File: src/rtl/note_pkg.sv
// Shared note codes, classification codes, 7-segment glyphs and FSM states
// for the note-word classifier.
package note_pkg;

   localparam logic [2:0] NOTE_TERM = 3'b000;
   localparam logic [2:0] NOTE_A    = 3'b001;
   localparam logic [2:0] NOTE_B    = 3'b010;
   localparam logic [2:0] NOTE_C    = 3'b011;
   localparam logic [2:0] NOTE_D    = 3'b100;
   localparam logic [2:0] NOTE_E    = 3'b101;
   localparam logic [2:0] NOTE_F    = 3'b110;
   localparam logic [2:0] NOTE_G    = 3'b111;

   localparam logic [1:0] TIPO_DO   = 2'b11;
   localparam logic [1:0] TIPO_RE   = 2'b10;
   localparam logic [1:0] TIPO_MI   = 2'b01;
   localparam logic [1:0] TIPO_NONE = 2'b00;

   // Glyphs are stored active-low, i.e. already inverted from {g,f,e,d,c,b,a}
   localparam logic [6:0] SEG_A    = ~7'h77;
   localparam logic [6:0] SEG_B    = ~7'h7C;
   localparam logic [6:0] SEG_C    = ~7'h39;
   localparam logic [6:0] SEG_D    = ~7'h5E;
   localparam logic [6:0] SEG_E    = ~7'h79;
   localparam logic [6:0] SEG_F    = ~7'h71;
   localparam logic [6:0] SEG_G    = ~7'h3D;
   localparam logic [6:0] SEG_DASH = ~7'h40;

   typedef enum logic [1:0] {IDLE, COLLECT, DRAIN, EMIT} state_t;

   function automatic logic [1:0] tipoOf(input logic [3:0] key);
      case (key)
         {1'b0, NOTE_C}: tipoOf = TIPO_DO;
         {1'b0, NOTE_D}: tipoOf = TIPO_RE;
         {1'b0, NOTE_E}: tipoOf = TIPO_MI;
         default:        tipoOf = TIPO_NONE;
      endcase
   endfunction

endpackage

File: src/rtl/note_word_classifier_if.sv
// Note stream handshake between the keypad front end (master) and the
// classifier (slave).
interface note_word_classifier_if;
   logic       in_valid;
   logic       in_ready;
   logic       Tom;
   logic [2:0] Nota;

   modport master (output in_valid, Tom, Nota, input in_ready);
   modport slave  (input in_valid, Tom, Nota, output in_ready);
endinterface

File: src/rtl/note_seg_decoder.sv
// Combinational note-to-glyph lookup; the terminator shows a dash.
module note_seg_decoder
   import note_pkg::*;
(
   input  logic [2:0] nota_i,
   output logic [6:0] seg_o
);

   always_comb begin
      seg_o = SEG_DASH;
      case (nota_i)
         NOTE_A:  seg_o = SEG_A;
         NOTE_B:  seg_o = SEG_B;
         NOTE_C:  seg_o = SEG_C;
         NOTE_D:  seg_o = SEG_D;
         NOTE_E:  seg_o = SEG_E;
         NOTE_F:  seg_o = SEG_F;
         NOTE_G:  seg_o = SEG_G;
         default: seg_o = SEG_DASH;
      endcase
   end

endmodule

File: src/rtl/note_word_classifier.sv
// Groups accepted notes into terminator-delimited words, echoes each note on a
// 7-segment display and classifies each word. Define WORD_HIST_EN for a
// readable buffer of the last emitted word.
module note_word_classifier
   import note_pkg::*;
#(
   parameter  int MAX_LEN        = 8,
   parameter  bit CLASS_BY_FIRST = 1'b0,
   localparam int LEN_W          = $clog2(MAX_LEN + 1)
)(
   input  logic                    clk,
   input  logic                    Reset,
   note_word_classifier_if.slave   noteBus,
   output logic [6:0]              Saida,
   output logic                    End,
   output logic [1:0]              Tipo,
   output logic [LEN_W-1:0]        Len,
   output logic                    Overflow
`ifdef WORD_HIST_EN
   ,
   input  logic [LEN_W-1:0]        hist_idx,
   output logic [3:0]              hist_note
`endif
);

   state_t           state_q;
   logic [LEN_W-1:0] count_q;
   logic [3:0]       key_q;
   logic [6:0]       saida_q;
   logic             end_q;
   logic [1:0]       tipo_q;
   logic [LEN_W-1:0] len_q;
   logic             ovf_q;

   logic       accept;
   logic       isTerm;
   logic [3:0] note;
   logic [6:0] glyph;
   logic       wordFull;

   assign noteBus.in_ready = (state_q != EMIT);
   assign accept   = noteBus.in_valid && noteBus.in_ready;
   assign isTerm   = (noteBus.Nota == NOTE_TERM);
   assign note     = {noteBus.Tom, noteBus.Nota};
   assign wordFull = (count_q == LEN_W'(MAX_LEN));

   note_seg_decoder u_segDecoder (
      .nota_i (noteBus.Nota),
      .seg_o  (glyph)
   );

   // Word FSM; results are latched on entry to EMIT and held until the next one
   always_ff @(posedge clk or posedge Reset) begin
      if (Reset) begin
         state_q <= IDLE;
         count_q <= '0;
         key_q   <= '0;
         saida_q <= SEG_DASH;
         end_q   <= 1'b0;
         tipo_q  <= TIPO_NONE;
         len_q   <= '0;
         ovf_q   <= 1'b0;
      end else begin
         end_q <= 1'b0;
         if (accept) saida_q <= glyph;
         unique case (state_q)
            IDLE: begin
               if (accept) begin
                  if (isTerm) begin
                     state_q <= EMIT;
                     end_q   <= 1'b1;
                     tipo_q  <= TIPO_NONE;
                     len_q   <= '0;
                     ovf_q   <= 1'b0;
                  end else begin
                     state_q <= COLLECT;
                     count_q <= LEN_W'(1);
                     key_q   <= note;
                  end
               end
            end
            COLLECT: begin
               if (accept) begin
                  if (isTerm) begin
                     state_q <= EMIT;
                     end_q   <= 1'b1;
                     tipo_q  <= tipoOf(key_q);
                     len_q   <= count_q;
                     ovf_q   <= 1'b0;
                  end else if (wordFull) begin
                     state_q <= DRAIN;
                  end else begin
                     count_q <= count_q + LEN_W'(1);
                     if (!CLASS_BY_FIRST) key_q <= note;
                  end
               end
            end
            DRAIN: begin
               if (accept && isTerm) begin
                  state_q <= EMIT;
                  end_q   <= 1'b1;
                  tipo_q  <= TIPO_NONE;
                  len_q   <= LEN_W'(MAX_LEN);
                  ovf_q   <= 1'b1;
               end
            end
            EMIT: begin
               state_q <= IDLE;
               count_q <= '0;
               key_q   <= '0;
            end
         endcase
      end
   end

   assign Saida    = saida_q;
   assign End      = end_q;
   assign Tipo     = tipo_q;
   assign Len      = len_q;
   assign Overflow = ovf_q;

`ifdef WORD_HIST_EN
   localparam int IDX_W = (MAX_LEN > 1) ? $clog2(MAX_LEN) : 1;

   logic [3:0] hist_q [MAX_LEN];
   logic       countedNote;

   // Only counted notes land in the buffer, so it stays frozen after EMIT
   assign countedNote = accept && !isTerm &&
                        ((state_q == IDLE) || (state_q == COLLECT && !wordFull));

   always_ff @(posedge clk) begin
      if (countedNote) hist_q[count_q[IDX_W-1:0]] <= note;
   end

   assign hist_note = (hist_idx < len_q) ? hist_q[hist_idx[IDX_W-1:0]] : 4'b0000;
`endif

endmodule

File: src/flat_wrapper.sv
// flat-port wrapper written by rule: the top's interface ports become plain ports
module note_word_classifier_flat import note_pkg::*;
#(
   parameter  int MAX_LEN        = 8,
   parameter  bit CLASS_BY_FIRST = 1'b0,
   localparam int LEN_W          = $clog2(MAX_LEN + 1)
)
  (clk, Reset, Saida, End, Tipo, Len, Overflow, noteBus_in_valid, noteBus_Tom, noteBus_Nota, noteBus_in_ready);
  note_word_classifier_if noteBus_i ();
  input  logic clk;
  input  logic Reset;
  output logic [6:0] Saida;
  output logic End;
  output logic [1:0] Tipo;
  output logic [LEN_W-1:0] Len;
  output logic Overflow;
  input wire logic [$bits(noteBus_i.in_valid)-1:0] noteBus_in_valid;
  input wire logic [$bits(noteBus_i.Tom)-1:0] noteBus_Tom;
  input wire logic [$bits(noteBus_i.Nota)-1:0] noteBus_Nota;
  output wire logic [$bits(noteBus_i.in_ready)-1:0] noteBus_in_ready;
  assign noteBus_i.in_valid = noteBus_in_valid;
  assign noteBus_i.Tom = noteBus_Tom;
  assign noteBus_i.Nota = noteBus_Nota;
  assign noteBus_in_ready = noteBus_i.in_ready;
  note_word_classifier #(.MAX_LEN(MAX_LEN), .CLASS_BY_FIRST(CLASS_BY_FIRST)) u_core (.clk(clk), .Reset(Reset), .noteBus(noteBus_i), .Saida(Saida), .End(End), .Tipo(Tipo), .Len(Len), .Overflow(Overflow));
endmodule
File: config.mk
export PLATFORM = ihp-sg13g2
export DESIGN_NAME = note_word_classifier_flat
export DESIGN_NICKNAME = d
export VERILOG_FILES = /design/src/rtl/note_pkg.sv /design/src/rtl/note_word_classifier_if.sv /design/src/rtl/note_seg_decoder.sv /design/src/rtl/note_word_classifier.sv /design/src/flat_wrapper.sv
export SDC_FILE = /design/constraint.sdc
export NUM_CORES = 1
export LEC_CHECK = 0
export ABC_AREA = 1
export CELL_PAD_IN_SITES_DETAIL_PLACEMENT = 0
export CELL_PAD_IN_SITES_GLOBAL_PLACEMENT = 1
export CORE_MARGIN = 20
export CORE_UTILIZATION = 50
export DETAILED_ROUTE_END_ITERATION = 7
export DONT_BUFFER_PORTS = 1
export PLACE_DENSITY_LB_ADDON = 0.1
export SKIP_LAST_GASP = 1
export SLEW_MARGIN = 40
export SYNTH_ARGS = -nofsm -noshare
export SYNTH_HDL_FRONTEND = slang
export SYNTH_SLANG_ARGS = --single-unit
File: constraint.sdc
create_clock -name clk -period 2.83 [get_ports clk]
set_clock_uncertainty 0.2 [all_clocks]
set_input_delay 0.4245 -clock clk [delete_from_list [all_inputs] [get_ports clk]]
set_output_delay 0.4245 -clock clk [all_outputs]
set_load 0.01 [all_outputs]
==> results of run 1 <==
-- cells in the mapped netlist (all sizes together) (2+ instances only) --
master | count | area share, %
nor2b | 5 | 2.0
dfrbpq | 25 | 54
nor3 | 4 | 1.9
nand2 | 56 | 18
a21oi | 5 | 2.0
o21ai | 12 | 4.8
inv | 25 | 6.1
nand3 | 8 | 3.2
a21o | 2 | 1.1
nor2 | 14 | 4.6
-- area by class of cell --
class / count / area [µm²]
clock buffer: 5 / 45.36
timing repair buffer: 4 / 29.03
sequential: 25 / 1225
multi-input combinational: 109 / 907.2
fill: 252 / 1956
clock inverter: 3 / 16.33
inverter: 25 / 139.7
-- worst max path at each step --
stage	startpoint	end	slack, ns	cells after the start
4_1_cts	u_core.state_q[1]	u_core.count_q[3]	1.49	5
3_3_place_gp	noteBus_in_valid	u_core.key_q[0]	1.42	5
3_5_place_dp	noteBus_Nota[1]	u_core.state_q[1]	1.39	7
2_1_floorplan	Reset	u_core.End	1.57	1
5_1_grt	u_core.state_q[1]	u_core.key_q[2]	1.38	5
6_report	u_core.state_q[1]	u_core.count_q[3]	1.51	5
-- through the flow --
step                      worst slack [ns]  cell area [µm²]  power (mW)  utilization (%)  hold slack, ns
after CTS                            1.492             2362       1.036            54.71          0.1029
after global placement               1.422             2301      0.9260            53.28         0.07947
final                                1.507             2362       1.027            54.71          0.1008
after detailed placement             1.392             2301      0.9321            53.28         0.08179
after floorplan                      1.568             2281      0.8690                -         0.06760
after global routing                 1.377             2362       1.091            54.71          0.1177
-- worst min-delay path, cell delays in order, from the launching register on --
cell      delay, ns
dfrbpq_1       0.19
nand2_1        0.04
nand2_1        0.04
-- logic make-up after synthesis --
kind of cell           count (synthesis)  synth area share, %
buffers and inverters                 26                6.523
AO/OA/AOI/OAI                         19                7.876
AND/OR/NAND/NOR                       88                30.39
multiplexers                           1               0.8751
flip-flops                            25                53.70
XOR/XNOR                               1               0.6364
-- power by group through the flow --
stage	Combinational, mW	Clock (mW)	Sequential, mW
3_5_place_dp	0.235	0	0.697
5_1_grt	0.271	0.123	0.697
2_1_floorplan	0.192	0	0.677
4_1_cts	0.236	0.112	0.688
6_report	0.232	0.109	0.685
3_3_place_gp	0.231	0	0.696
-- layer usage --
layer / up-vias / GRT usage (%) / share of wire [%]
Metal5: - / 0 / 0.17
Metal3: 10 / 7.967 / 45
Metal1: 531 / - / -
Metal4: 2 / 0 / 0.41
Metal2: 402 / 11.44 / 54
-- sequential cells by signal (all words and copies together) (netlist names) --
name,cells
u_core.Overflow,1
u_core.key_q,4
u_core.End,1
u_core.Saida,7
u_core.state_q,2
u_core.Len,4
u_core.count_q,4
u_core.Tipo,2
==> metrics.md, run 1 <==
| Metric | Value |
|---|---|
| Switching share of total power | `27.34%` |
| Die Width | `107.5 µm` |
| Top FF cell, synth | `dfrbpq_1` |
| Pint | `0.7458 mW` |
| Core ar. | `~0.0043 mm²` |
| Metal2 wire length | `approximately 2000 µm` |
| Number of diodes | `0` |
| CTS max path bufs | `2` |
| First-pass GRT wire length | `5918 µm` |
| Die height | `107.5 µm` |
| Max-fanout violation count | `0` |
| Max stage delay on crit path | `0.34 ns` |
| Switching power | `0.2806 mW` |
| CTS Sinks | `25` |
| Gate Count Post-Synth | `160` |
| Clock share of power | `10.6%` |
| Worst R2R Start | `u_core.state_q[1]` |
| Cell repeated most along the worst path | `nand2_1` |
| Mapped Avg Cell Area | `around 14 µm²` |
| Pre-antenna DRT Iters | `4` |
| Layout cell share with drive strength beyond 1 | `7.602%` |
| Worst-Skew Late Latency | `0.20 ns` |
| CTS buffer count | `5` |
| CP max-delay cell | `nand3_1` |
| Post-Syn Area | `0.002281 mm²` |
| R2R Path End | `u_core.count_q[3]` |
| RSZ-0062 raised after global routing | `false` |
| Pwr Density | `434.6 mW/mm²` |
| DR WL Metal3 | `roughly 1600 µm` |
| DR iter-0 viols | `32` |
| Final TNS setup | `0 ns` |
| CTS Hold Bufs | `0` |
| Crit-path cells | `nand2_2 > o21ai_1 > nand3_1 > nand2_1 > nand2_1` |
| Worst Setup Start Kind | `flop` |
| Routed WL | `between 3000 and 4000 µm` |
| Outcome | `finished clean` |
| CP max FO | `8` |
| Vias after detailed routing | `between 900 and 1,000` |
| Post-synth cell types | `18` |
| CTS tree | `done` |
| DRC viols | `0` |
| Crit path max-delay family | `simple AND/OR/NAND/NOR gates` |
| Dpl cells | `roughly 160` |
| Commonest cells after routing, fill and taps aside | `nand2_1 (53), inv_1 (26), dfrbpq_1 (25), nor2_1 (13), o21ai_1 (12)` |
| GRT Total Usage | `4.749%` |
| Seq/Total Area, Yosys | `53.70%` |
| Post-DP HPWL | `2926 µm` |
| Layout Cells excl Fill | `171` |
| CP Capture Type | `flop` |
| Tcrit/Tclk final | `46.74%` |
| Final hold vios | `0` |
| Worst path arrival time | `approximately 1.2 ns` |
| Post-CTS Repair Setup Buffers | `0` |
| Ys Warns | `1` |
| Tap cell count | `0` |
| Worst-Margin Slew | `0.3322 ns` |
| Net Count, Synth | `around 170` |
| Hold crit path type | `flop to flop` |
| Max-slew headroom | `86.75%` |
| # H-tree levels | `2` |
| Max IR drop VDD | `0.002452 V` |
| IO buf count | `0` |
| Largest net degree at the start of global routing | `9` |
| Row cnt | `17` |
| Initial Util | `a little over half` |
| Kind of critical path | `flop to flop` |
| Via density | `5.526` |
| Commonest non-fill, non-tap cell in the layout | `nand2_1` |
| Worst r2r path cells | `5` |
| CTS resizes | `0` |
| Final Max Tran Viols | `0` |
| Achievable Freq | `0.7560 GHz` |
| Final ANT Viol Nets | `0` |
| Worst-path clk slew | `0.07 ns` |
| GP Congestion | `approximately 0.5` |
| Min Tclk post-route | `1.323 ns` |
| Initial antenna violation count | `0` |
| Sequential Power Share | `66.8%` |
| Remaining global-route overflow | `0` |
| Comb pwr share | `~23%` |
| Vias in the first global route | `990` |
| Hold_sp | `u_core.key_q[0]` |
| Buf/Inv on CP | `0` |
| Metal4 WL post-DR | `15 µm` |
| Final layout net count | `between 150 and 200` |
| Hold Path Sink | `u_core.key_q[0]` |
| Synth Register Bits | `25` |
| R2R Setup Slk | `1.51 ns` |
| Syn-to-layout area delta | `3.580%` |
| Endpoints failing setup | `0` |
| Drt wl/cell | `roughly 21 µm` |
| Die area | `0.01156 mm²` |
| Hold path depth | `2` |
| Worst path required time | `2.72 ns` |
| Static Leak | `129.0 nW` |
| Root Buffer Master | `buf_2` |
| I/O pins | `23` |
| Max-Cap Viols | `0` |
Power figures use the tool's default switching activity.
==> inputs of run 2 (changes only) <==
--- a/config.mk
+++ b/config.mk
@@ -5,11 +5,11 @@
 export SDC_FILE = /design/constraint.sdc
 export NUM_CORES = 1
 export LEC_CHECK = 0
-export ABC_AREA = 1
+export ABC_AREA = 0
 export CELL_PAD_IN_SITES_DETAIL_PLACEMENT = 0
 export CELL_PAD_IN_SITES_GLOBAL_PLACEMENT = 1
 export CORE_MARGIN = 20
-export CORE_UTILIZATION = 50
+export CORE_UTILIZATION = 43
 export DETAILED_ROUTE_END_ITERATION = 7
 export DONT_BUFFER_PORTS = 1
 export PLACE_DENSITY_LB_ADDON = 0.1
==> constraint.sdc (replaced) <==
create_clock -name clk -period 1.2 [get_ports clk]
set_clock_uncertainty 0.2 [all_clocks]
set_input_delay 0.18 -clock clk [delete_from_list [all_inputs] [get_ports clk]]
set_output_delay 0.18 -clock clk [all_outputs]
set_load 0.01 [all_outputs]
==> metrics.md, run 2 <==
| Metric | Value |
|---|---|
| Final Util | `53.03% (-1.7 points)` |
| CTS Sinks | `25 (unchanged)` |
| Post-synth top cells | `dfrbpq_1 (25), inv_1 (21), nand2_1 (17)` |
| Worst path arrival time | `1.03 ns (-0.18 ns)` |
| R2R Path End | `u_core.key_q[1]` |
| RSZ-0062 raised after global routing | `false` |
| Root Buffer Master | `buf_4` |
| DRC viols | `0 (unchanged)` |
| Post-DP HPWL | `3230 µm (+10%)` |
| Outcome | `finished clean` |
| Syn-to-layout area delta | `13.36%` |
| Die Width | `113.5 µm (+5.5%)` |
| Mapped Avg Cell Area | `15.80 µm² (+11%)` |
| Vias after detailed routing | `1,074 (+14%)` |
| Min Tclk post-route | `1.166 ns` |
| Net Count, Synth | `154 (-7.8%)` |
| Remaining global-route overflow | `0 (unchanged)` |
| Worst-path clk slew | `0.05 ns (-0.02 ns)` |
| Worst Setup Start Kind | `input port` |
| Worst Setup SP | `noteBus_in_valid` |
| Largest register FFs | `7 (unchanged)` |
| CTS tree | `done` |
| Kind of critical path | `input port to flop` |
| CP max-delay cell | `dlygate4sd3_1` |
| Max stage delay on crit path | `0.44 ns (+0.10 ns)` |
| Layout cell share with drive strength beyond 1 | `8.427% (+0.82 points)` |
| Worst-Margin Slew | `0.2601 ns (-0.07209 ns)` |
| CTS buffer count | `5 (unchanged)` |
| Final TNS setup | `0 ns (unchanged)` |
| Tap cell count | `0 (unchanged)` |
| Final hold vios | `0 (unchanged)` |
| Ys Warns | `1 (unchanged)` |
| Crit-path cells | `dlygate4sd3_1 > nand2_1 > buf_1 > nand2_1 > o21ai_1` |
| Worst path required time | `1.07 ns (-1.65 ns)` |
| R2R Setup Slk | `0.06 ns (-1.45 ns)` |
| Static Leak | `158.2 nW (+23%)` |
| Post-Syn Area | `0.002322 mm² (+1.8%)` |
| CTS max path bufs | `2 (unchanged)` |
| IO buf count | `0 (unchanged)` |
| Row cnt | `18 (+1)` |
| Number of diodes | `0 (unchanged)` |
| Layout Cells excl Fill | `178 (+4.1%)` |
| Die area | `0.01288 mm² (+11%)` |
| Vias in the first global route | `1,109 (+12%)` |
| Dpl cells | `163 (unchanged)` |
| Initial antenna violation count | `0 (unchanged)` |
| Max IR drop VDD | `0.008228 V (+240%)` |
| First-pass GRT wire length | `6768 µm (+14%)` |
| Largest cells by area after synthesis | `dfrbpq_1 (53%), o21ai_1 (6.3%), nand2_1 (5.3%)` |
| # H-tree levels | `2 (unchanged)` |
| Crit path max-delay family | `buffers and inverters` |
| Final layout net count | `184 (+4.0%)` |
| Buf/Inv on CP | `2 (+2)` |
| Tcrit/Tclk final | `97.16%` |
| Gate Count Post-Synth | `147 (-8.1%)` |
| Placed cell areas | `0.002440 mm² (+6.1%)` |
| Max-fanout violation count | `0 (unchanged)` |
| Top FF cell, synth | `dfrbpq_1` |
| Initial Util | `46.78% (-6.0 points)` |
| Endpoints failing setup | `0 (unchanged)` |
| Largest net degree at the start of global routing | `9 (unchanged)` |
| Hold path depth | `2 (unchanged)` |
| CP max FO | `7 (-1)` |
| I/O pins | `23 (unchanged)` |
| Hold Path Sink | `u_core.key_q[1]` |
| Hold crit path type | `input port to flop` |
| Most common cell in the netlist | `dfrbpq_1` |
| Post-synth top area cell | `dfrbpq_1` |
| Worst r2r path cells | `5 (unchanged)` |
| Post-synth cell types | `25 (+7)` |
| Cell repeated most along the worst path | `nand2_1` |
| CP Capture Type | `flop` |
| Via density | `6.034 (+9.2%)` |
| Pre-antenna DRT Iters | `4 (unchanged)` |
| Worst-Skew Late Latency | `0.19 ns (about the same)` |
| GRT Total Usage | `4.861% (+0.11 points)` |
| Synth top area share | `52.74% (-0.96 points)` |
| Worst R2R Start | `u_core.count_q[3]` |
| Achievable Freq | `0.8577 GHz` |
| Pwr Density | `1055 mW/mm² (+140%)` |
| GP Congestion | `0.4787 (-2.1%)` |
| Routed WL | `4211 µm (+16%)` |
| Final ANT Viol Nets | `0 (unchanged)` |
| Max-slew headroom | `89.63% (+2.9 points)` |
| Hold_sp | `noteBus_Nota[1]` |
| Min Hold Slack | `0.01654 ns (-0.08422 ns)` |
| Final Max Tran Viols | `0 (unchanged)` |
| DR iter-0 viols | `79 (+150%)` |
| Commonest cells after routing, fill and taps aside | `dfrbpq_1 (25), inv_1 (24), buf_1 (18), nand2_1 (17), o21ai_1 (16)` |
| Seq/Total Area, Yosys | `52.74% (-0.96 points)` |
| Core ar. | `0.004964 mm² (+15%)` |
| Max-Cap Viols | `0 (unchanged)` |
| Commonest non-fill, non-tap cell in the layout | `dfrbpq_1` |
| Drt wl/cell | `23.66 µm (+12%)` |
| Post-route cell area | `0.002633 mm² (+11%)` |
| Die height | `113.5 µm (+5.5%)` |
| Synth Register Bits | `25 (unchanged)` |
run 2: changes by cell type after synthesis, sizes merged, moves of 3 or more:
cell / before / now
o21ai: 12 / 16
nand2b: 1 / 4
nand2: 56 / 19
inv: 25 / 21
buf: 1 / 5
nor4: 0 / 4
and2: 0 / 4
nor2: 14 / 10
a22oi: 0 / 5
run 2: worst register-to-register path, stage by stage, from the launching register on:
cell and delay [ns]:
dfrbpq_1 0.18, and2_1 0.08, a221oi_1 0.13, buf_2 0.14, mux2_2 0.19, a21o_1 0.11
run 2: cell families after synthesis:
logic type / Yosys count / share of synthesized area (%)
AOI/OAI and AO/OA: 34 / 14.76
xor gates and xnor gates: 4 / 2.500
buffers and inverters: 26 / 7.422
DFF: 25 / 52.74
muxes: 3 / 2.422
and+or+nand+nor: 55 / 20.16
run 2: report_power, final:
| part | internal [mW] | switching [mW] | total [mW] |
|---|---|---|---|
| registers | 1.55 | 0.160 | 1.71 |
| logic | 0.322 | 0.413 | 0.735 |
| clock network | 0.161 | 0.175 | 0.336 |
run 2: layer usage:
layer / up-vias / track usage, % / part of all wire, % / routed length, µm
Metal1: 566 / - / - / -
Metal2: 492 / 11.55 / 47 / 1983
Metal3: 16 / 8.271 / 51 / 2148
Metal4: 0 / 0 / 1.9 / 80
Metal5: - / 0 / 0 / 0
run 2: repair_timing:
item | CTS | global route
hold endpoints to repair | 15 | 0
hold buffers | 5 | 0
setup buffers | 0 | 2
setup endpoints to repair | 0 | 3
gates resized for setup | 0 | 1
run 2: worst max-delay path by stage:
stage	endpoint	slack, ns	cells after the start
CTS	u_core.key_q[1]	0.04	5
global route	u_core.key_q[1]	0.005	5
detailed placement	u_core.key_q[1]	0.05	5
floorplan	u_core.key_q[1]	0.03	5
global placement	u_core.key_q[1]	0.06	5
finish	u_core.Saida[0]	0.03	5
run 2: area by class of cell:
cell class	instances	area, µm²
fill	284	2332
inverter	21	114.3
clock inverter	3	16.33
multi-input combinational	96	932.6
clock buffer	5	72.58
timing repair buffer	28	272.2
sequential	25	1225
run 2: stage by stage:
stage,power (mW),setup slack [ns]
5_1_grt,2.942,0.005407
2_1_floorplan,2.191,0.03096
3_3_place_gp,2.403,0.05993
4_1_cts,2.781,0.04489
6_report,2.777,0.03414
3_5_place_dp,2.426,0.04560
